===== src/rtl/commu_rx_main.sv =====
// commu_rx_main: receive frame sequencer that hunts the head, captures LEN and payload,
// verifies checksum and tail, then streams the payload out over valid/ready.
module commu_rx_main #(
    parameter int         MAX_LEN = 64,
    parameter int         TIMEOUT = 100000,
    parameter logic [7:0] HEAD0   = 8'hEB,
    parameter logic [7:0] HEAD1   = 8'h90,
    parameter logic [7:0] TAIL    = 8'h0D
) (
    input  logic        clk_sys,
    input  logic        rst,
    input  logic        rx_vld,
    input  logic [7:0]  rx_data,
    input  logic [7:0]  cfg_recvEn,
    output logic        out_vld,
    output logic [7:0]  out_data,
    output logic        out_last,
    input  logic        out_rdy,
    output logic        frm_ok,
    output logic        frm_err,
    output logic [2:0]  err_code,
    output logic        rx_busy,
    output logic [15:0] cnt_ok,
    output logic [15:0] cnt_err
);
    localparam int PW = MAX_LEN > 1 ? $clog2(MAX_LEN) : 1;
    localparam int GW = $clog2(TIMEOUT + 1);

    typedef enum logic [2:0] {S_IDLE, S_HEAD2, S_LEN, S_DATA, S_SUM, S_TAIL, S_OUT} state_t;

    state_t        state_q;
    logic [7:0]    sum_q;
    logic [PW-1:0] last_q;
    logic [PW-1:0] wr_ptr_q;
    logic [PW-1:0] rd_ptr_q;
    logic [GW-1:0] gap_q;
    logic [7:0]    mem_q [MAX_LEN];
    logic          out_vld_q;
    logic [7:0]    out_data_q;
    logic          out_last_q;
    logic          frm_ok_q;
    logic          frm_err_q;
    logic [2:0]    err_code_q;
    logic [15:0]   cnt_ok_q;
    logic [15:0]   cnt_err_q;
    logic          active;
    logic          len_bad;
    logic          unused_cfg;

    assign active     = state_q != S_IDLE && state_q != S_OUT;
    assign len_bad    = rx_data == 8'd0 || 32'(rx_data) > MAX_LEN;
    assign unused_cfg = ^cfg_recvEn[7:1];

    always_ff @(posedge clk_sys)
        if (!rst && state_q == S_DATA && rx_vld && cfg_recvEn[0])
            mem_q[wr_ptr_q] <= rx_data;

    always_ff @(posedge clk_sys) begin
        if (rst) begin
            state_q    <= S_IDLE;
            sum_q      <= '0;
            last_q     <= '0;
            wr_ptr_q   <= '0;
            rd_ptr_q   <= '0;
            gap_q      <= '0;
            out_vld_q  <= 1'b0;
            out_data_q <= '0;
            out_last_q <= 1'b0;
            frm_ok_q   <= 1'b0;
            frm_err_q  <= 1'b0;
            err_code_q <= '0;
            cnt_ok_q   <= '0;
            cnt_err_q  <= '0;
        end else begin
            frm_ok_q  <= 1'b0;
            frm_err_q <= 1'b0;
            if (frm_ok_q && ~&cnt_ok_q)
                cnt_ok_q <= cnt_ok_q + 16'd1;
            if (frm_err_q && ~&cnt_err_q)
                cnt_err_q <= cnt_err_q + 16'd1;
            gap_q <= (active && !rx_vld) ? gap_q + GW'(1) : '0;
            // Dropping the enable beats a pending timeout so a disabled receiver never reports errors
            if (active && !cfg_recvEn[0]) begin
                state_q <= S_IDLE;
            end else if (active && !rx_vld && gap_q == GW'(TIMEOUT - 1)) begin
                state_q    <= S_IDLE;
                frm_err_q  <= 1'b1;
                err_code_q <= 3'd4;
            end else begin
                case (state_q)
                    S_IDLE:
                        if (rx_vld && cfg_recvEn[0] && rx_data == HEAD0)
                            state_q <= S_HEAD2;
                    S_HEAD2:
                        if (rx_vld)
                            state_q <= rx_data == HEAD1 ? S_LEN : rx_data == HEAD0 ? S_HEAD2 : S_IDLE;
                    S_LEN:
                        if (rx_vld) begin
                            sum_q    <= rx_data;
                            last_q   <= PW'(rx_data - 8'd1);
                            wr_ptr_q <= '0;
                            state_q  <= len_bad ? S_IDLE : S_DATA;
                            if (len_bad) begin
                                frm_err_q  <= 1'b1;
                                err_code_q <= 3'd1;
                            end
                        end
                    S_DATA:
                        if (rx_vld) begin
                            sum_q    <= sum_q + rx_data;
                            wr_ptr_q <= wr_ptr_q + PW'(1);
                            if (wr_ptr_q == last_q)
                                state_q <= S_SUM;
                        end
                    S_SUM:
                        if (rx_vld) begin
                            state_q <= rx_data == sum_q ? S_TAIL : S_IDLE;
                            if (rx_data != sum_q) begin
                                frm_err_q  <= 1'b1;
                                err_code_q <= 3'd2;
                            end
                        end
                    S_TAIL:
                        if (rx_vld) begin
                            if (rx_data != TAIL) begin
                                state_q    <= S_IDLE;
                                frm_err_q  <= 1'b1;
                                err_code_q <= 3'd3;
                            end else begin
                                state_q    <= S_OUT;
                                rd_ptr_q   <= '0;
                                out_vld_q  <= 1'b1;
                                out_data_q <= mem_q[PW'(0)];
                                out_last_q <= last_q == '0;
                                frm_ok_q   <= 1'b1;
                            end
                        end
                    S_OUT: begin
                        if (rx_vld) begin
                            frm_err_q  <= 1'b1;
                            err_code_q <= 3'd5;
                        end
                        if (out_rdy && out_last_q) begin
                            state_q    <= S_IDLE;
                            out_vld_q  <= 1'b0;
                            out_last_q <= 1'b0;
                        end else if (out_rdy) begin
                            rd_ptr_q   <= rd_ptr_q + PW'(1);
                            out_data_q <= mem_q[rd_ptr_q + PW'(1)];
                            out_last_q <= rd_ptr_q + PW'(1) == last_q;
                        end
                    end
                    default: state_q <= S_IDLE;
                endcase
            end
        end
    end

    assign out_vld  = out_vld_q;
    assign out_data = out_data_q;
    assign out_last = out_last_q;
    assign frm_ok   = frm_ok_q;
    assign frm_err  = frm_err_q;
    assign err_code = err_code_q;
    assign rx_busy  = state_q != S_IDLE;
    assign cnt_ok   = cnt_ok_q;
    assign cnt_err  = cnt_err_q;
endmodule


===== config.mk =====
export PLATFORM = ihp-sg13g2
export DESIGN_NAME = commu_rx_main
export DESIGN_NICKNAME = d
export VERILOG_FILES = /design/src/rtl/commu_rx_main.sv
export SDC_FILE = /design/constraint.sdc
export NUM_CORES = 1
export LEC_CHECK = 0
export ABC_CLOCK_PERIOD_IN_PS = 2100
export BUFFER_PORTS_ARGS = -buffer_cell sg13g2_buf_2
export CORE_MARGIN = 20
export CORE_UTILIZATION = 41
export CTS_CLUSTER_SIZE = 4
export DETAILED_ROUTE_END_ITERATION = 8
export PLACE_DENSITY_LB_ADDON = 0.08
export SETUP_SLACK_MARGIN = 0.4
export SYNTH_ARGS = -nofsm -noshare
export SYNTH_HDL_FRONTEND = slang
export SYNTH_SLANG_ARGS = --single-unit
export TNS_END_PERCENT = 20

===== constraint.sdc =====
create_clock -name clk_sys -period 2.1 [get_ports clk_sys]
set_input_delay 0.21 -clock clk_sys [delete_from_list [all_inputs] [get_ports clk_sys]]
set_output_delay 0.21 -clock clk_sys [all_outputs]
set_load 0.005 [all_outputs]

After elaboration in Yosys (flattened, before gate mapping)
Memories as Yosys holds them, arrays and structs flattened.
Cells that the tools add are included.
Operators by class
  add/subtract/negate cells: 7
  order comparisons: 1
  eq/ne operators: 34
  multiplexer cells: 60
  bitwise gates (word level): 5
  reduce and logical (&&, ||, !) cells: 38
Operator list (count)
  3-bit 2-to-1 mux: 18
  8-bit 2-to-1 mux: 6
  6-bit 2-to-1 mux: 6
  16-bit by 1-bit adder with 16-bit output, second input constant: 2
  8-bit one-hot mux with 2 select lines: 2
  16-bit AND reduction: 2
  3-bit != test, second input constant: 9
  6-bit one-hot mux with 2 select lines: 2
  3-bit one-hot mux with 7 select lines: 1
  2-bit != test, second input constant: 10
  1-bit 2-to-1 mux: 19
  17-bit by 1-bit adder with 17-bit output, second input constant: 1
  17-bit equality test, second input constant: 1
  8-bit equality test, second input constant: 2
  6-bit by 1-bit adder with 6-bit output, second input constant: 2
  6-bit equality test: 2
  1-bit logical AND: 12
  3-bit one-hot mux with 4 select lines: 1
  6-bit AND reduction: 2
  3-bit equality test, second input constant: 3
  9-bit AND reduction: 1
  8-bit adder: 1
  8-bit equality test: 1
  8-bit by 7-bit greater-than comparator with 1-bit output, second input constant: 1
  25 further kinds: 38
Storage, ports and cells
  register bits: 93
  bits in writable memories: 512
  bits of input ports: 20
  output and inout bits: 48
  memories kept: 1
Memory list
  mem_q: depth 64, bits a word 8, rd ports 2, clocked after memory_dff 0, wr ports 1, RTL line 37  | logic [7:0] mem_q [MAX_LEN];

Logic depth before layout (Yosys ltp)
Gate-level depths: netlist of the first run.
  word-level depth: 6
  mapped depth: 12
  depth with buffers taken out: 7

Least setup slack after synthesis of the first run
No wires, ideal clock.
  kind: reg-to-reg
  start point: register rd_ptr_q[0]
  end point: register out_data_q[5], in the netlist out_data[5]
  library setup time: 126 ps
  arrival: 1364 ps
  slack: 610 ps
  cell stages (with the launch flop): 8
  path buffers: 2
  period minus slack after synthesis: 1490 ps
  cell sequence: dfrbpq_1 > buf_8 > buf_1 > mux4_1 > mux4_1 > or2_1 > a221oi_1 > a21oi_1
On the way
  longest elaborated chain between the ends: 5
Ends and longest elaborated chain
  start: declaration: RTL line 35  | logic [PW-1:0] rd_ptr_q;
  start signal: assignment: RTL line 148  | rd_ptr_q <= rd_ptr_q + PW'(1);
  6-bit by 1-bit adder with 6-bit output: RTL line 149  | out_data_q <= mem_q[rd_ptr_q + PW'(1)];
  memory 64 x 8 bit
  8-bit 2-to-1 mux: RTL line 147  | end else if (out_rdy) begin
  8-bit 2-to-1 mux: RTL line 143  | if (out_rdy && out_last_q) begin
  8-bit one-hot mux with 2 select lines: RTL line 90  | case (state_q)
  end signal: assignment: RTL line 133  | out_data_q <= mem_q[PW'(0)];
  end signal: assignment: RTL line 149
  end: declaration: RTL line 39  | logic [7:0] out_data_q;
Every way passes these cells. The select of a mux whose other input is x is not followed.
A chain may end at the register's enable or synchronous reset.

Worst setup path after layout of the first run
  start point: register rd_ptr_q[0]
  end point: register out_data_q[7], in the netlist out_data[7]
The elaborated chain is that of the path after synthesis.

==> impl_results.html, run 1 <==
<table>
<tr><th>Metric</th><th>Value</th></tr>
<tr><th colspan="2">Synthesis</th></tr>
<tr><td>Main synth FF type</td><td>sg13g2_dfrbpq_1</td></tr>
<tr><td>Synth warn</td><td>1</td></tr>
<tr><td>Portion of the post-synthesis area used by sequential elements</td><td>54.8%</td></tr>
<tr><td>Distinct cells, synth</td><td>38</td></tr>
<tr><td>Cells after Synth</td><td>about 2300</td></tr>
<tr><td>Dominant cell by count in the synthesized netlist</td><td>sg13g2_dfrbpq_1</td></tr>
<tr><td>Cell type with the highest aggregate area in the netlist</td><td>sg13g2_dfrbpq_1</td></tr>
<tr><td>Share of the synthesized area in the top cell type</td><td>between 50% and 60%</td></tr>
<tr><td>Post-synthesis instance area</td><td>between 50000 and 60000 um2</td></tr>
<tr><td>Leading post-synthesis cells by cell area</td><td>sg13g2_dfrbpq_1, sg13g2_mux2_1, sg13g2_mux4_1, sg13g2_nor2_1, sg13g2_nand2_1</td></tr>
<tr><td>Top post-synthesis cells by count</td><td>sg13g2_dfrbpq_1, sg13g2_mux2_1, sg13g2_nor2_1, sg13g2_mux4_1, sg13g2_nand2_1</td></tr>
<tr><td>Post-synthesis register bit count</td><td>between 600 and 700</td></tr>
<tr><td>Post-synthesis average cell area</td><td>about 23 um2</td></tr>
<tr><th colspan="2">Clocking</th></tr>
<tr><td>CTS tree</td><td>done</td></tr>
<tr><td>Number of buffers on the longest clock path</td><td>4</td></tr>
<tr><td>Number of buffers created by CTS</td><td>201</td></tr>
<tr><td>Htree depth</td><td>5</td></tr>
<tr><td>Clock Latency Late Sink</td><td>between 0.4 and 0.5 ns</td></tr>
<tr><td>Post-CTS clock slew at the launch and capture registers of the worst setup and hold paths</td><td>around 0.020 ns</td></tr>
<tr><td>Number of clock sinks</td><td>605</td></tr>
<tr><td>Root Buffer Master</td><td>sg13g2_buf_16</td></tr>
<tr><th colspan="2">Place</th></tr>
<tr><td>Final estimated routing congestion in global placement</td><td>between 0.4 and 0.5</td></tr>
<tr><td>Placement Setup Slack</td><td>approximately 0.11 ns</td></tr>
<tr><td>Count of placed standard cells including taps</td><td>2977</td></tr>
<tr><td>Number of buffers inserted by port buffering</td><td>60</td></tr>
<tr><td>DP Wirelength</td><td>around 79000 um</td></tr>
<tr><td>Placed inst area</td><td>approximately 59000 um2</td></tr>
<tr><th colspan="2">Floorplan</th></tr>
<tr><td>Site Rows</td><td>95</td></tr>
<tr><td>Total Die Area</td><td>162000 um2</td></tr>
<tr><td>Horizontal die dimension</td><td>approximately 400 um</td></tr>
<tr><td>Top Ports</td><td>68</td></tr>
<tr><td>Core Area</td><td>~130000 um2</td></tr>
<tr><td>Die height</td><td>around 400 um</td></tr>
<tr><td>Starting Density</td><td>41.5%</td></tr>
<tr><td>Tap Count</td><td>0</td></tr>
<tr><th colspan="2">Worst setup path</th></tr>
<tr><td>Nature of the critical path endpoint</td><td>flip-flop</td></tr>
<tr><td>Reg-to-reg critical path endpoint</td><td>out_data[7]</td></tr>
<tr><td>CP Data Required Time</td><td>around 2.4 ns</td></tr>
<tr><td>Arrival time of data at the critical path endpoint</td><td>between 1.5 and 2 ns</td></tr>
<tr><td>Slowest stage cell on the critical path</td><td>sg13g2_dfrbpq_2</td></tr>
<tr><td>Max stage delay on crit path</td><td>~0.23 ns</td></tr>
<tr><td>Crit path buffers/inverters</td><td>3</td></tr>
<tr><td>Most used cell along the critical path</td><td>sg13g2_buf_8</td></tr>
<tr><td>Worst Reg-to-Reg Cells</td><td>10</td></tr>
<tr><td>Kind of critical path</td><td>flip-flop to flip-flop</td></tr>
<tr><td>Flop2flop setup slack</td><td>roughly 0.36 ns</td></tr>
<tr><td>Critical path startpoint category</td><td>flip-flop</td></tr>
<tr><td>Startpoint of the worst register-to-register path</td><td>rd_ptr_q[0]</td></tr>
<tr><td>Maximum fanout along the worst path</td><td>8</td></tr>
<tr><td>Kind of cell adding the most delay to the critical path</td><td>simple AND/OR/NAND/NOR gates</td></tr>
<tr><td>Series of cell instances along the critical path</td><td>and2_2 &gt; xor2_1 &gt; buf_8 &gt; buf_8 &gt; buf_8 &gt; mux4_1 &gt; nor2_1 &gt; nor4_1 &gt; a21oi_1 &gt; a221oi_1</td></tr>
<tr><th colspan="2">Run status</th></tr>
<tr><td>Result of the run</td><td>complete, but fails checks</td></tr>
<tr><td>Failing checks</td><td>fanout limit</td></tr>
<tr><th colspan="2">Detailed routing</th></tr>
<tr><td>Number of DRC markers in iteration 0</td><td>around 680</td></tr>
<tr><td>DRT Metal2 WL</td><td>between 50000 and 60000 um</td></tr>
<tr><td>Detailed-route wire length per cell</td><td>33.4 um</td></tr>
<tr><td>Via count</td><td>19112</td></tr>
<tr><td>WL Metal3</td><td>50900 um</td></tr>
<tr><td>Number of nets with antenna violations after routing</td><td>0</td></tr>
<tr><td>DR pass1 iterations</td><td>5</td></tr>
<tr><td>Detailed-route vias per instance</td><td>approximately 5.9</td></tr>
<tr><td>Routed WL</td><td>around 110000 um</td></tr>
<tr><td>DR DRC count</td><td>0</td></tr>
<tr><td>Metal4 layer wire length in the routed design</td><td>1230 um</td></tr>
<tr><th colspan="2">Layout</th></tr>
<tr><td>Fin nets</td><td>about 3200</td></tr>
<tr><td>Ant. Diodes</td><td>0</td></tr>
<tr><td>Area taken by multi-input logic gates</td><td>between 20000 and 25000 um2</td></tr>
<tr><td>Area growth from synthesis to layout</td><td>27.6%</td></tr>
<tr><td>Count of filler cells inserted in the layout</td><td>6746</td></tr>
<tr><td>Final Non-Filler Cells</td><td>3224</td></tr>
<tr><td>Share of final-layout standard cells stronger than drive strength 1</td><td>13.1%</td></tr>
<tr><td>Design Area, Final</td><td>approximately 69000 um2</td></tr>
<tr><td>Storage element area</td><td>about 30000 um2</td></tr>
<tr><td>Util after Layout</td><td>53.0%</td></tr>
<tr><th colspan="2">Global route</th></tr>
<tr><td>Leftover overflow at the end of global routing</td><td>0</td></tr>
<tr><td>Wire length of the first global-routing pass</td><td>approximately 160000 um</td></tr>
<tr><td>Global-route usage over all layers</td><td>8.63%</td></tr>
<tr><td>Vias in the first global route</td><td>20767</td></tr>
<tr><td>Antenna violations before repair</td><td>0</td></tr>
<tr><td>Maximum number of pins on one net before global-route repair</td><td>17</td></tr>
<tr><th colspan="2">STA</th></tr>
<tr><td>Worst Clk Skew</td><td>0.0119 ns</td></tr>
<tr><td>Setup slack after layout</td><td>between 0.3 and 0.4 ns</td></tr>
<tr><td>Final total negative setup slack</td><td>0 ns</td></tr>
<tr><td>Setup violators final</td><td>0</td></tr>
<tr><td>Final critical-path required period</td><td>approximately 1.7 ns</td></tr>
<tr><td>Fraction of the cycle the final worst path needs</td><td>82.7%</td></tr>
<tr><td>Final hold violation count</td><td>0</td></tr>
<tr><td>RSZ-0062 raised after global routing</td><td>true</td></tr>
<tr><td>Maximum clock frequency</td><td>576 MHz</td></tr>
<tr><td>Number of max-fanout violations in the final report</td><td>1</td></tr>
<tr><td>Normalized max-slew margin</td><td>81.6%</td></tr>
<tr><td>Final slew viol count</td><td>0</td></tr>
<tr><td>Pin slew with the least headroom to its limit</td><td>0.461 ns</td></tr>
<tr><td>Final-layout worst hold slack</td><td>just under 0.09 ns</td></tr>
<tr><th colspan="2">Worst hold path</th></tr>
<tr><td>Hold Path Cell Cnt</td><td>3</td></tr>
<tr><td>Kind of path behind the tightest hold check</td><td>primary input to flip-flop</td></tr>
<tr><td>Worst-case hold path end point</td><td>frm_ok</td></tr>
<tr><td>Launch instance of the worst min-delay path</td><td>rx_vld</td></tr>
<tr><th colspan="2">Pwr</th></tr>
<tr><td>Power density of the placed cells</td><td>~530 nW/um2</td></tr>
<tr><td>Highest ir drop seen on vdd</td><td>8600 uV</td></tr>
<tr><td>Power consumption</td><td>approximately 36 mW</td></tr>
<tr><td>Cell leakage power</td><td>about 4400 nW</td></tr>
<tr><th colspan="2">Run</th></tr>
<tr><td>Number of max-cap violations</td><td>0</td></tr>
</table>
final cells by class:
class | instances | share of cell area [%]
clock buffer | 209 | 13.7
clock inverter | 2 | 0.0184
inverter | 31 | 0.245
multi-input combinational | 1386 | 31.3
sequential | 605 | 43.0
tie | 605 | 6.36
timing repair buffer | 386 | 5.39
cells by family after synthesis:
family,synth area share (%)
flip-flops,54.8
XOR/XNOR,1.99
other,0.0134
buffers and inverters,5.39
AND/OR/NAND/NOR,8.26
multiplexers,26.5
AO/OA/AOI/OAI,2.99
tightest hold or removal path, stage by stage:
cell and delay, ns:
sg13g2_buf_2 0.10, sg13g2_inv_1 0.08, sg13g2_nor4_1 0.06
per-layer routing:
metal	up-vias	global-route usage, %	share of wire [%]
Metal1	10031	-	-
Metal2	8883	20.0	51
Metal5	-	0	0.089
Metal4	7	0.0284	1.1
Metal3	191	14.9	47
worst max-delay path by stage:
stage / startpoint / end / cells past startpoint
2_1_floorplan: rd_ptr_q[0] / out_data[5] / 7
3_3_place_gp: rd_ptr_q[0] / out_data[0] / 9
3_5_place_dp: rd_ptr_q[0] / out_data[2] / 9
4_1_cts: state_q[1] / mem_q[17][4] / 8
5_1_grt: rd_ptr_q[0] / out_data[2] / 10
6_report: rd_ptr_q[0] / out_data[7] / 10
flip-flops by register name, indices dropped and copies added (netlist names):
signal    flops
wr_ptr_q      6
rd_ptr_q      6
cnt_ok       16
state_q       3
cnt_err      16
out_last      1
sum_q         8
frm_err       1
out_vld       1
last_q        6
gap_q        17
frm_ok        1
err_code      3
mem_q       512
out_data      8
layout by cell type (no fill, tap or decap), types with 14 or more instances in the layout:
cell and instances:
sg13g2_nand2b_1 20, sg13g2_a221oi_1 15, sg13g2_nor2b_1 18, sg13g2_buf_1 208
sg13g2_nor4_1 15, sg13g2_buf_2 128, sg13g2_xnor2_1 40, sg13g2_nand3_1 38
sg13g2_dfrbpq_1 603, sg13g2_nand4_1 15, sg13g2_nor3_1 37, sg13g2_a22oi_1 14
sg13g2_buf_16 215, sg13g2_o21ai_1 88, sg13g2_a21oi_1 38, sg13g2_mux2_1 488
sg13g2_mux4_1 144, sg13g2_buf_4 28, sg13g2_xor2_1 34, sg13g2_tiehi 605
sg13g2_buf_8 15, sg13g2_nor2_1 149, sg13g2_inv_1 32, sg13g2_and2_1 19
sg13g2_nand2_1 132
repair_timing:
action,4_1_cts,5_1_grt
endpoints found under the hold margin,2,0
pin swaps,7,7
setup buffers,18,17
setup endpoints to repair,173,434
hold buffers,1,0
resized for setup,89,24
power by group:
group	internal, mW	switching, mW
sequential	15.8	0.0706
clock	14.4	4.99
combinational	0.343	0.634
total	30.5	5.69
Note: power is estimated with default switching activity, not from simulation.
==> inputs of run 2 (changes only) <==
--- a/config.mk
+++ b/config.mk
@@ -5,7 +5,8 @@
 export SDC_FILE = /design/constraint.sdc
 export NUM_CORES = 1
 export LEC_CHECK = 0
-export ABC_CLOCK_PERIOD_IN_PS = 2100
+export ABC_AREA = 1
+export ABC_CLOCK_PERIOD_IN_PS = 1700
 export BUFFER_PORTS_ARGS = -buffer_cell sg13g2_buf_2
 export CORE_MARGIN = 20
 export CORE_UTILIZATION = 41
==> constraint.sdc (replaced) <==
create_clock -name clk_sys -period 1.7 [get_ports clk_sys]
set_input_delay 0.17 -clock clk_sys [delete_from_list [all_inputs] [get_ports clk_sys]]
set_output_delay 0.17 -clock clk_sys [all_outputs]
set_load 0.005 [all_outputs]
==> run 2 against run 1 <==
Net effect:
- the run still ends with fanout limit unresolved
- clock power is 24% higher
- wire length is 14% higher
- total power is 24% higher
- clock skew is 0.00056 ns lower
- critical path depth is 4 higher
- synthesized cell count is 38% higher
- first-iteration DRC count is 93% higher
- via count is 32% higher
- non-clock buffer count is 312 higher
- sequential power is 23% higher
- largest cell class unchanged
==> impl_results.html, run 2 <==
<table>
<tr><th>Metric</th><th>Value</th></tr>
<tr><th colspan="2">Run status</th></tr>
<tr><td>Result of the run</td><td>complete, but fails checks</td></tr>
<tr><td>Failing checks</td><td>fanout limit</td></tr>
<tr><th colspan="2">Detailed routing</th></tr>
<tr><td>Routed WL</td><td>122000 um (+14%)</td></tr>
<tr><td>DR DRC count</td><td>0 (unchanged)</td></tr>
<tr><td>Number of nets with antenna violations after routing</td><td>0 (unchanged)</td></tr>
<tr><td>DRT Metal2 WL</td><td>63400 um (+15%)</td></tr>
<tr><td>Detailed-route wire length per cell</td><td>28.0 um (-16%)</td></tr>
<tr><td>Detailed-route vias per instance</td><td>5.79 (-2.4%)</td></tr>
<tr><td>Number of DRC markers in iteration 0</td><td>1309 (+93%)</td></tr>
<tr><td>Metal4 layer wire length in the routed design</td><td>4030 um (+230%)</td></tr>
<tr><td>Via count</td><td>25295 (+32%)</td></tr>
<tr><td>DR pass1 iterations</td><td>5 (unchanged)</td></tr>
<tr><td>WL Metal3</td><td>55000 um (+7.9%)</td></tr>
<tr><td>DR top layer</td><td>Metal5</td></tr>
<tr><th colspan="2">Global route</th></tr>
<tr><td>Maximum number of pins on one net before global-route repair</td><td>17 (unchanged)</td></tr>
<tr><td>Leftover overflow at the end of global routing</td><td>0 (unchanged)</td></tr>
<tr><td>Vias in the first global route</td><td>25509 (+23%)</td></tr>
<tr><td>Wire length of the first global-routing pass</td><td>183000 um (+14%)</td></tr>
<tr><td>Antenna violations before repair</td><td>0 (unchanged)</td></tr>
<tr><td>Global-route usage over all layers</td><td>9.84% (+1.2 points)</td></tr>
<tr><th colspan="2">Floorplan</th></tr>
<tr><td>Starting Density</td><td>41.6% (+0.096 points)</td></tr>
<tr><td>Top Ports</td><td>68 (unchanged)</td></tr>
<tr><td>Tap Count</td><td>0 (unchanged)</td></tr>
<tr><td>Site Rows</td><td>93 (-2.1%)</td></tr>
<tr><td>Total Die Area</td><td>157000 um2 (-3.3%)</td></tr>
<tr><td>Horizontal die dimension</td><td>396 um (-1.7%)</td></tr>
<tr><td>Core Area</td><td>125000 um2 (-3.9%)</td></tr>
<tr><td>Die height</td><td>396 um (-1.7%)</td></tr>
<tr><th colspan="2">Synthesis</th></tr>
<tr><td>Distinct cells, synth</td><td>33 (-13%)</td></tr>
<tr><td>Post-synthesis average cell area</td><td>16.4 um2 (-30%)</td></tr>
<tr><td>Dominant cell by count in the synthesized netlist</td><td>sg13g2_nand2_1</td></tr>
<tr><td>Post-synthesis instance area</td><td>52100 um2 (-3.7%)</td></tr>
<tr><td>Combinational family with the most area after synthesis</td><td>simple AND/OR/NAND/NOR gates</td></tr>
<tr><td>Synth warn</td><td>1 (unchanged)</td></tr>
<tr><td>Post-synthesis simple-gate area fraction</td><td>18.8% (+11 points)</td></tr>
<tr><td>Proportion of synthesized area in mux cells</td><td>0% (-27 points)</td></tr>
<tr><td>Main synth FF type</td><td>sg13g2_dfrbpq_1</td></tr>
<tr><td>Post-synthesis register bit count</td><td>605 (unchanged)</td></tr>
<tr><td>Portion of the post-synthesis area used by sequential elements</td><td>56.9% (+2.1 points)</td></tr>
<tr><td>Cells after Synth</td><td>3180 (+38%)</td></tr>
<tr><td>Top post-synthesis cells by count</td><td>sg13g2_nand2_1, sg13g2_dfrbpq_1, sg13g2_o21ai_1, sg13g2_a22oi_1, sg13g2_buf_1</td></tr>
<tr><td>Leading post-synthesis cells by cell area</td><td>sg13g2_dfrbpq_1, sg13g2_nand2_1, sg13g2_o21ai_1, sg13g2_a22oi_1, sg13g2_buf_4</td></tr>
<tr><td>Synthesized-area fraction occupied by ao, oa, aoi and oai cells</td><td>16.4% (+13 points)</td></tr>
<tr><td>Share of the synthesized area in the top cell type</td><td>56.9% (+2.1 points)</td></tr>
<tr><td>Xor-xnor portion of the synthesized cell area</td><td>0.669% (-1.3 points)</td></tr>
<tr><td>Cell type with the highest aggregate area in the netlist</td><td>sg13g2_dfrbpq_1</td></tr>
<tr><th colspan="2">Pwr</th></tr>
<tr><td>Internal Pwr Total</td><td>37.7 mW (+24%)</td></tr>
<tr><td>Switching share of total power</td><td>16.1% (+0.36 points)</td></tr>
<tr><td>Net switching power figure</td><td>7.22 mW (+27%)</td></tr>
<tr><td>Clock power frac</td><td>53.6% (about the same)</td></tr>
<tr><td>Combinational power share</td><td>2.7% (about the same)</td></tr>
<tr><td>Power consumption</td><td>45.0 mW (+24%)</td></tr>
<tr><td>Power density of the placed cells</td><td>612 nW/um2 (+17%)</td></tr>
<tr><td>Highest ir drop seen on vdd</td><td>24900 uV (+190%)</td></tr>
<tr><td>Register share of total power</td><td>43.7% (about the same)</td></tr>
<tr><td>Cell leakage power</td><td>3820 nW (-13%)</td></tr>
<tr><th colspan="2">Worst setup path</th></tr>
<tr><td>Nature of the critical path endpoint</td><td>flip-flop</td></tr>
<tr><td>Worst Reg-to-Reg Cells</td><td>14 (+4)</td></tr>
<tr><td>Critical path startpoint category</td><td>flip-flop</td></tr>
<tr><td>Maximum fanout along the worst path</td><td>7 (-1)</td></tr>
<tr><td>CP Data Required Time</td><td>1.97 ns (-0.39 ns)</td></tr>
<tr><td>Series of cell instances along the critical path</td><td>nand2_2 &gt; inv_2 &gt; buf_8 &gt; buf_16 &gt; buf_16 &gt; buf_16 &gt; nand2_1 &gt; nand4_1 &gt; o21ai_1 &gt; nand3_1 &gt; buf_4 &gt; nand3_1 &gt; a21o_1 &gt; a21oi_1</td></tr>
<tr><td>Kind of critical path</td><td>flip-flop to flip-flop</td></tr>
<tr><td>Arrival time of data at the critical path endpoint</td><td>1.96 ns (-0.03 ns)</td></tr>
<tr><td>Most used cell along the critical path</td><td>sg13g2_buf_16</td></tr>
<tr><td>Startpoint of the worst register-to-register path</td><td>rd_ptr_q[0]</td></tr>
<tr><td>Reg-to-reg critical path endpoint</td><td>out_data[3]</td></tr>
<tr><td>Slowest stage cell on the critical path</td><td>sg13g2_o21ai_1</td></tr>
<tr><td>Max stage delay on crit path</td><td>0.22 ns (about the same)</td></tr>
<tr><td>Flop2flop setup slack</td><td>0.007 ns (-0.36 ns)</td></tr>
<tr><th colspan="2">STA</th></tr>
<tr><td>Final hold violation count</td><td>0 (unchanged)</td></tr>
<tr><td>Setup violators final</td><td>0 (unchanged)</td></tr>
<tr><td>Normalized max-slew margin</td><td>82.8% (+1.2 points)</td></tr>
<tr><td>Final critical-path required period</td><td>1.69 ns (-0.0436 ns)</td></tr>
<tr><td>Number of max-fanout violations in the final report</td><td>1 (unchanged)</td></tr>
<tr><td>Pin slew with the least headroom to its limit</td><td>0.432 ns (-0.0289 ns)</td></tr>
<tr><td>Fraction of the cycle the final worst path needs</td><td>99.6% (+17 points)</td></tr>
<tr><td>Worst Clk Skew</td><td>0.0113 ns (-0.000558 ns)</td></tr>
<tr><td>RSZ-0062 raised after global routing</td><td>true</td></tr>
<tr><td>Maximum clock frequency</td><td>591 MHz (+2.6%)</td></tr>
<tr><td>Final slew viol count</td><td>0 (unchanged)</td></tr>
<tr><th colspan="2">Clocking</th></tr>
<tr><td>Htree depth</td><td>5 (unchanged)</td></tr>
<tr><td>CTS tree</td><td>done</td></tr>
<tr><td>Post-CTS clock slew at the launch and capture registers of the worst setup and hold paths</td><td>0.02 ns (about the same)</td></tr>
<tr><td>Number of buffers on the longest clock path</td><td>4 (unchanged)</td></tr>
<tr><td>Root Buffer Master</td><td>sg13g2_buf_16</td></tr>
<tr><td>Number of buffers created by CTS</td><td>201 (unchanged)</td></tr>
<tr><td>Number of clock sinks</td><td>605 (unchanged)</td></tr>
<tr><td>Clock Latency Late Sink</td><td>0.40 ns (about the same)</td></tr>
<tr><th colspan="2">Layout</th></tr>
<tr><td>Design Area, Final</td><td>73500 um2 (+6.5%)</td></tr>
<tr><td>Area growth from synthesis to layout</td><td>41.2%</td></tr>
<tr><td>Final Non-Filler Cells</td><td>4372 (+36%)</td></tr>
<tr><td>Top Registers</td><td>mem_q: 512 flops, gap_q: 17 flops</td></tr>
<tr><td>Ant. Diodes</td><td>0 (unchanged)</td></tr>
<tr><td>Reg with most FFs</td><td>mem_q</td></tr>
<tr><td>Share of final-layout standard cells stronger than drive strength 1</td><td>21.7% (+8.7 points)</td></tr>
<tr><td>Fin nets</td><td>4380 (+35%)</td></tr>
<tr><td>Highest-count cells in the layout ignoring fill and taps</td><td>sg13g2_tiehi, sg13g2_nand2_1, sg13g2_dfrbpq_1, sg13g2_o21ai_1, sg13g2_buf_1</td></tr>
<tr><td>Leading cell type in the layout, fill and taps excluded</td><td>sg13g2_tiehi</td></tr>
<tr><td>Max reg flops</td><td>512 (unchanged)</td></tr>
<tr><th colspan="2">Place</th></tr>
<tr><td>DP Wirelength</td><td>87800 um (+11%)</td></tr>
<tr><td>Count of placed standard cells including taps</td><td>3994 (+34%)</td></tr>
<tr><td>Placed inst area</td><td>59000 um2 (+0.83%)</td></tr>
<tr><td>Number of buffers inserted by port buffering</td><td>60 (unchanged)</td></tr>
<tr><td>Final estimated routing congestion in global placement</td><td>0.475 (+4.3%)</td></tr>
<tr><th colspan="2">Run</th></tr>
<tr><td>Number of max-cap violations</td><td>0 (unchanged)</td></tr>
<tr><th colspan="2">Worst hold path</th></tr>
<tr><td>Hold Path Cell Cnt</td><td>3 (unchanged)</td></tr>
<tr><td>Worst-case hold path end point</td><td>sum_q[5]</td></tr>
<tr><td>Launch instance of the worst min-delay path</td><td>rx_data[5]</td></tr>
<tr><td>Kind of path behind the tightest hold check</td><td>primary input to flip-flop</td></tr>
</table>
run 2: cell types whose count changed after synthesis, moves of 25 or more:
cell and delta:
sg13g2_mux4_1 -144, sg13g2_nand2_1 +626, sg13g2_a21oi_1 +82, sg13g2_mux2_1 -488, sg13g2_nand4_1 +34, sg13g2_nand3_1 +84
sg13g2_xor2_1 -28, sg13g2_nor2_1 -29, sg13g2_buf_4 +42, sg13g2_o21ai_1 +460, sg13g2_inv_1 +63, sg13g2_nor3_1 +25
sg13g2_a22oi_1 +194
run 2: power groups by stage:
stage | logic [mW] | registers [mW] | clock network (mW)
floorplan | 0.722 | 19.7 | 0
global placement | 0.998 | 19.8 | 0
detailed placement | 1.01 | 19.8 | 0
CTS | 1.10 | 19.6 | 24.2
global route | 1.38 | 19.7 | 24.9
finish | 1.23 | 19.6 | 24.1
run 2: critical path: cells and delay by family, from the launching register on:
| kind | cells | cell delay [ns] |
|---|---|---|
| AO/OA/AOI/OAI | 3 | 0.39 |
| flip-flops | 1 | 0.20 |
| AND/OR/NAND/NOR | 5 | 0.48 |
| buffers and inverters | 6 | 0.48 |
run 2: per-layer routing:
metal | vias to the layer above | GRT usage [%]
Metal4 | 9 | 0.197
Metal3 | 604 | 16.3
Metal5 | - | 0
Metal1 | 13091 | -
Metal2 | 11591 | 23.5
run 2: layout make-up:
cell class                      count  area [um2]
Multi-Input combinational cell   2145       19800
Sequential cell                   605       29700
Fill cell                        6502       51700
Clock buffer                      213        9510
Timing Repair Buffer              698        9440
Clock inverter                      2        12.7
Tie cell                          605        4390
Inverter                          104         668
run 2: kinds of logic after synthesis:
logic type / Yosys count
compound gates: 892
xor+xnor: 24
buf+inv: 429
flops: 605
other cells: 1
simple gates: 1229
run 2: worst max path at each step:
stage                     cells past startpoint  slack, ns          end        start
after floorplan                              17       0.27    gap_q[16]     gap_q[1]
after global routing                         14      -0.11  out_data[3]  rd_ptr_q[0]
after detailed placement                     15      -0.24  out_data[1]  rd_ptr_q[0]
final                                        14      0.007  out_data[3]  rd_ptr_q[0]
after CTS                                    13      0.007  out_data[4]  rd_ptr_q[0]
after global placement                       12      -0.13  out_data[1]  rd_ptr_q[1]
run 2: timing repair:
item	in CTS	in global routing
hold buffers	4	0
setup buffers	93	66
endpoints found under the setup margin	596	602
pin swaps	54	91
resized for setup	203	401
hold endpoints to repair	6	0
run 2: per-stage QoR:
stage	util, %	setup TNS (ns)	worst slack (ns)	hold slack [ns]
2_1_floorplan	-	0	0.268	0.247
3_3_place_gp	47.2	-0.734	-0.125	0.254
3_5_place_dp	47.2	-1.18	-0.235	0.260
4_1_cts	56.3	0	0.00733	0.0184
5_1_grt	58.7	-1.38	-0.112	0.0191
6_report	58.7	0	0.00699	0.0842
==> inputs of run 3 (changes only) <==
--- a/config.mk
+++ b/config.mk
@@ -8,11 +8,13 @@
 export ABC_AREA = 1
 export ABC_CLOCK_PERIOD_IN_PS = 1700
 export BUFFER_PORTS_ARGS = -buffer_cell sg13g2_buf_2
+export CAP_MARGIN = 15
 export CORE_MARGIN = 20
 export CORE_UTILIZATION = 41
 export CTS_CLUSTER_SIZE = 4
 export DETAILED_ROUTE_END_ITERATION = 8
 export PLACE_DENSITY_LB_ADDON = 0.08
+export REMOVE_ABC_BUFFERS = 1
 export SETUP_SLACK_MARGIN = 0.4
 export SYNTH_ARGS = -nofsm -noshare
 export SYNTH_HDL_FRONTEND = slang
==> run 3 against run 2 <==
Net effect:
- the flow finishes with violations (fanout limit, setup timing)
- critical endpoint unchanged
- largest cell class unchanged
- non-clock buffer count grew 84
- first-iteration DRC count is 19% higher
- hold slack worse by 0.015 ns
- utilization grew 0.85 points
- critical path depth stayed put
- final area increased by 1.4%
==> impl_results.html, run 3 (same netlist as run 2, synthesis figures left out) <==
<table>
<tr><th>Metric</th><th>Value</th></tr>
<tr><th colspan="2">Worst setup path</th></tr>
<tr><td>Max stage delay on crit path</td><td>0.20 ns (-0.02 ns)</td></tr>
<tr><td>Critical Path Source</td><td>rd_ptr_q[1]</td></tr>
<tr><td>Startpoint of the worst register-to-register path</td><td>rd_ptr_q[1]</td></tr>
<tr><td>Nature of the critical path endpoint</td><td>flip-flop</td></tr>
<tr><td>Slowest stage cell on the critical path</td><td>sg13g2_dfrbpq_2</td></tr>
<tr><td>Maximum fanout along the worst path</td><td>8 (+1)</td></tr>
<tr><td>Series of cell instances along the critical path</td><td>buf_2 &gt; nor2_2 &gt; buf_8 &gt; buf_16 &gt; buf_4 &gt; a22oi_1 &gt; and2_2 &gt; a21oi_2 &gt; o21ai_1 &gt; nand3_1 &gt; buf_4 &gt; nand3_1 &gt; a21o_1 &gt; a21oi_1</td></tr>
<tr><td>Critical path startpoint category</td><td>flip-flop</td></tr>
<tr><td>CP Data Required Time</td><td>1.97 ns (about the same)</td></tr>
<tr><td>Arrival time of data at the critical path endpoint</td><td>2.00 ns (+0.04 ns)</td></tr>
<tr><td>Kind of critical path</td><td>flip-flop to flip-flop</td></tr>
<tr><th colspan="2">Floorplan</th></tr>
<tr><td>Die height</td><td>396 um (unchanged)</td></tr>
<tr><td>Total Die Area</td><td>157000 um2 (unchanged)</td></tr>
<tr><td>Site Rows</td><td>93 (unchanged)</td></tr>
<tr><td>Tap Count</td><td>0 (unchanged)</td></tr>
<tr><td>Starting Density</td><td>41.6% (unchanged)</td></tr>
<tr><td>Horizontal die dimension</td><td>396 um (unchanged)</td></tr>
<tr><td>Core Area</td><td>125000 um2 (unchanged)</td></tr>
<tr><td>Top Ports</td><td>68 (unchanged)</td></tr>
<tr><th colspan="2">Layout</th></tr>
<tr><td>Highest-count cells in the layout ignoring fill and taps</td><td>sg13g2_nand2_1, sg13g2_tiehi, sg13g2_dfrbpq_1, sg13g2_o21ai_1, sg13g2_buf_1</td></tr>
<tr><td>Reg with most FFs</td><td>mem_q</td></tr>
<tr><td>Area growth from synthesis to layout</td><td>43.2%</td></tr>
<tr><td>Top Registers</td><td>mem_q: 512 flops, gap_q: 17 flops</td></tr>
<tr><td>Ant. Diodes</td><td>0 (unchanged)</td></tr>
<tr><td>Leading cell type in the layout, fill and taps excluded</td><td>sg13g2_nand2_1</td></tr>
<tr><td>Count of filler cells inserted in the layout</td><td>6423 (-1.2%)</td></tr>
<tr><td>Util after Layout</td><td>59.6% (+0.85 points)</td></tr>
<tr><td>Fin nets</td><td>4464 (+1.9%)</td></tr>
<tr><td>Max reg flops</td><td>512 (unchanged)</td></tr>
<tr><td>Share of final-layout standard cells stronger than drive strength 1</td><td>21.2% (-0.55 points)</td></tr>
<tr><th colspan="2">Global route</th></tr>
<tr><td>Global-route usage over all layers</td><td>10.0% (+0.16 points)</td></tr>
<tr><td>Maximum number of pins on one net before global-route repair</td><td>17 (unchanged)</td></tr>
<tr><td>Wire length of the first global-routing pass</td><td>185000 um (+1.4%)</td></tr>
<tr><td>Metal2 capacity usage during global routing</td><td>24.8% (+1.3 points)</td></tr>
<tr><td>Metal4 usage in global routing</td><td>0.207% (+0.011 points)</td></tr>
<tr><td>Leftover overflow at the end of global routing</td><td>0 (unchanged)</td></tr>
<tr><td>Antenna violations before repair</td><td>0 (unchanged)</td></tr>
<tr><td>Vias in the first global route</td><td>25629 (+0.47%)</td></tr>
<tr><td>GR Layer Usage Metal3</td><td>15.8% (-0.51 points)</td></tr>
<tr><td>Most congested layer reported by global routing</td><td>Metal2</td></tr>
<tr><th colspan="2">Worst hold path</th></tr>
<tr><td>Kind of path behind the tightest hold check</td><td>primary input to flip-flop</td></tr>
<tr><td>Launch instance of the worst min-delay path</td><td>rx_data[0]</td></tr>
<tr><th colspan="2">Clocking</th></tr>
<tr><td>Number of clock sinks</td><td>605 (unchanged)</td></tr>
<tr><td>Number of buffers on the longest clock path</td><td>4 (unchanged)</td></tr>
<tr><td>CTS tree</td><td>done</td></tr>
<tr><td>Clock Latency Late Sink</td><td>0.41 ns (about the same)</td></tr>
<tr><td>Htree depth</td><td>5 (unchanged)</td></tr>
<tr><td>Number of buffers created by CTS</td><td>201 (unchanged)</td></tr>
<tr><td>Root Buffer Master</td><td>sg13g2_buf_16</td></tr>
<tr><td>Post-CTS clock slew at the launch and capture registers of the worst setup and hold paths</td><td>0.02 ns (about the same)</td></tr>
<tr><th colspan="2">Detailed routing</th></tr>
<tr><td>Detailed-route wire length per cell</td><td>28.0 um (-0.11%)</td></tr>
<tr><td>Via count</td><td>25896 (+2.4%)</td></tr>
<tr><td>Number of nets with antenna violations after routing</td><td>0 (unchanged)</td></tr>
<tr><td>DR pass1 iterations</td><td>5 (unchanged)</td></tr>
<tr><td>Number of DRC markers in iteration 0</td><td>1556 (+19%)</td></tr>
<tr><td>Routed WL</td><td>125000 um (+1.7%)</td></tr>
<tr><td>Detailed-route vias per instance</td><td>5.82 (+0.54%)</td></tr>
<tr><td>DR DRC count</td><td>0 (unchanged)</td></tr>
<tr><th colspan="2">STA</th></tr>
<tr><td>Final total negative setup slack</td><td>-0.0244 ns (-0.0244 ns)</td></tr>
<tr><td>Pin slew with the least headroom to its limit</td><td>0.371 ns (-0.0606 ns)</td></tr>
<tr><td>Final slew viol count</td><td>0 (unchanged)</td></tr>
<tr><td>Worst Clk Skew</td><td>0.0127 ns (+0.00144 ns)</td></tr>
<tr><td>Normalized max-slew margin</td><td>85.2% (+2.4 points)</td></tr>
<tr><td>Final critical-path required period</td><td>1.72 ns (+0.0314 ns)</td></tr>
<tr><td>Setup violators final</td><td>1 (+1)</td></tr>
<tr><td>Maximum clock frequency</td><td>580 MHz (-1.8%)</td></tr>
<tr><td>Setup slack after layout</td><td>-0.0244 ns (-0.0314 ns)</td></tr>
<tr><td>Final hold violation count</td><td>0 (unchanged)</td></tr>
<tr><td>RSZ-0062 raised after global routing</td><td>true</td></tr>
<tr><td>Number of max-fanout violations in the final report</td><td>1 (unchanged)</td></tr>
<tr><td>Fraction of the cycle the final worst path needs</td><td>101% (+1.8 points)</td></tr>
<tr><th colspan="2">Place</th></tr>
<tr><td>DP Wirelength</td><td>90300 um (+2.8%)</td></tr>
<tr><td>Number of buffers inserted by port buffering</td><td>60 (unchanged)</td></tr>
<tr><td>Final estimated routing congestion in global placement</td><td>0.499 (+4.9%)</td></tr>
<tr><th colspan="2">Run status</th></tr>
<tr><td>Result of the run</td><td>complete, but fails checks</td></tr>
<tr><td>Failing checks</td><td>fanout limit, setup timing</td></tr>
<tr><th colspan="2">Pwr</th></tr>
<tr><td>Highest ir drop seen on vdd</td><td>11700 uV (-53%)</td></tr>
<tr><td>Cell leakage power</td><td>3780 nW (-1.1%)</td></tr>
<tr><td>Power density of the placed cells</td><td>603 nW/um2 (-1.5%)</td></tr>
<tr><th colspan="2">Run</th></tr>
<tr><td>Number of max-cap violations</td><td>0 (unchanged)</td></tr>
</table>
[run 3: cell types whose count changed in the layout (fill, tap and decap cells not counted), sizes merged]
cell / previous run / this run
buf: 907 / 989
dlygate4sd3: 4 / 2
[run 3: metrics by stage]
stage	hold slack (ns)	total power, mW	std cells	cell area (um2)	setup slack (ns)
after floorplan	0.223	20.3	3459	53300	-1.95
after global placement	0.268	20.8	4050	59600	-0.124
after detailed placement	0.273	20.8	4051	59700	-0.192
after CTS	0.00421	44.9	4374	71300	0.0366
after global routing	0.0142	45.9	4452	74600	-0.149
final	0.0692	45.0	4452	74600	-0.0244
[run 3: metal layers]
layer / part of all wire, % / vias up / routed length (um)
Metal5: 0.044 / - / 55
Metal4: 3.8 / 10 / 4680
Metal3: 43 / 674 / 53600
Metal2: 53 / 11923 / 66200
Metal1: - / 13289 / -
[run 3: critical path: cells and delay by family (launching register included)]
| family | cells | cell delay [ns] |
|---|---|---|
| compound gates | 5 | 0.42 |
| buf+inv | 5 | 0.53 |
| flops | 1 | 0.20 |
| simple gates | 4 | 0.45 |
[run 3: timing repair]
item	CTS	global route
endpoints found under the setup margin	595	598
hold buffers	2	0
endpoints found under the hold margin	2	0
setup buffers	110	78
resized for setup	235	404
pin swaps	82	103
[run 3: worst paths after layout]
path / endpoint / slack (ns) / depth (start not counted)
max: out_data[3] / -0.02 / 14
min reg2reg: mem_q[62][4] / 0.28 / 2
min: last_q[1] / 0.07 / 4
max reg2reg: out_data[3] / -0.02 / 14
[run 3: area by class of cell]
cell class                      instances  area, um2  area share (%)
Clock inverter                          2       12.7          0.0170
Tie cell                              605       4390            5.89
Timing Repair Buffer                  782      10600            14.2
Multi-Input combinational cell       2145      19700            26.4
Sequential cell                       605      29700            39.8
Inverter                              104        689           0.925
Clock buffer                          209       9480            12.7
[run 3: power by group]
| part | switching [mW] | total, mW | internal [mW] |
|---|---|---|---|
| logic | 0.866 | 1.28 | 0.414 |
| clock network | 6.23 | 24.0 | 17.8 |
| registers | 0.103 | 19.6 | 19.5 |
| total | 7.20 | 45.0 | 37.8 |
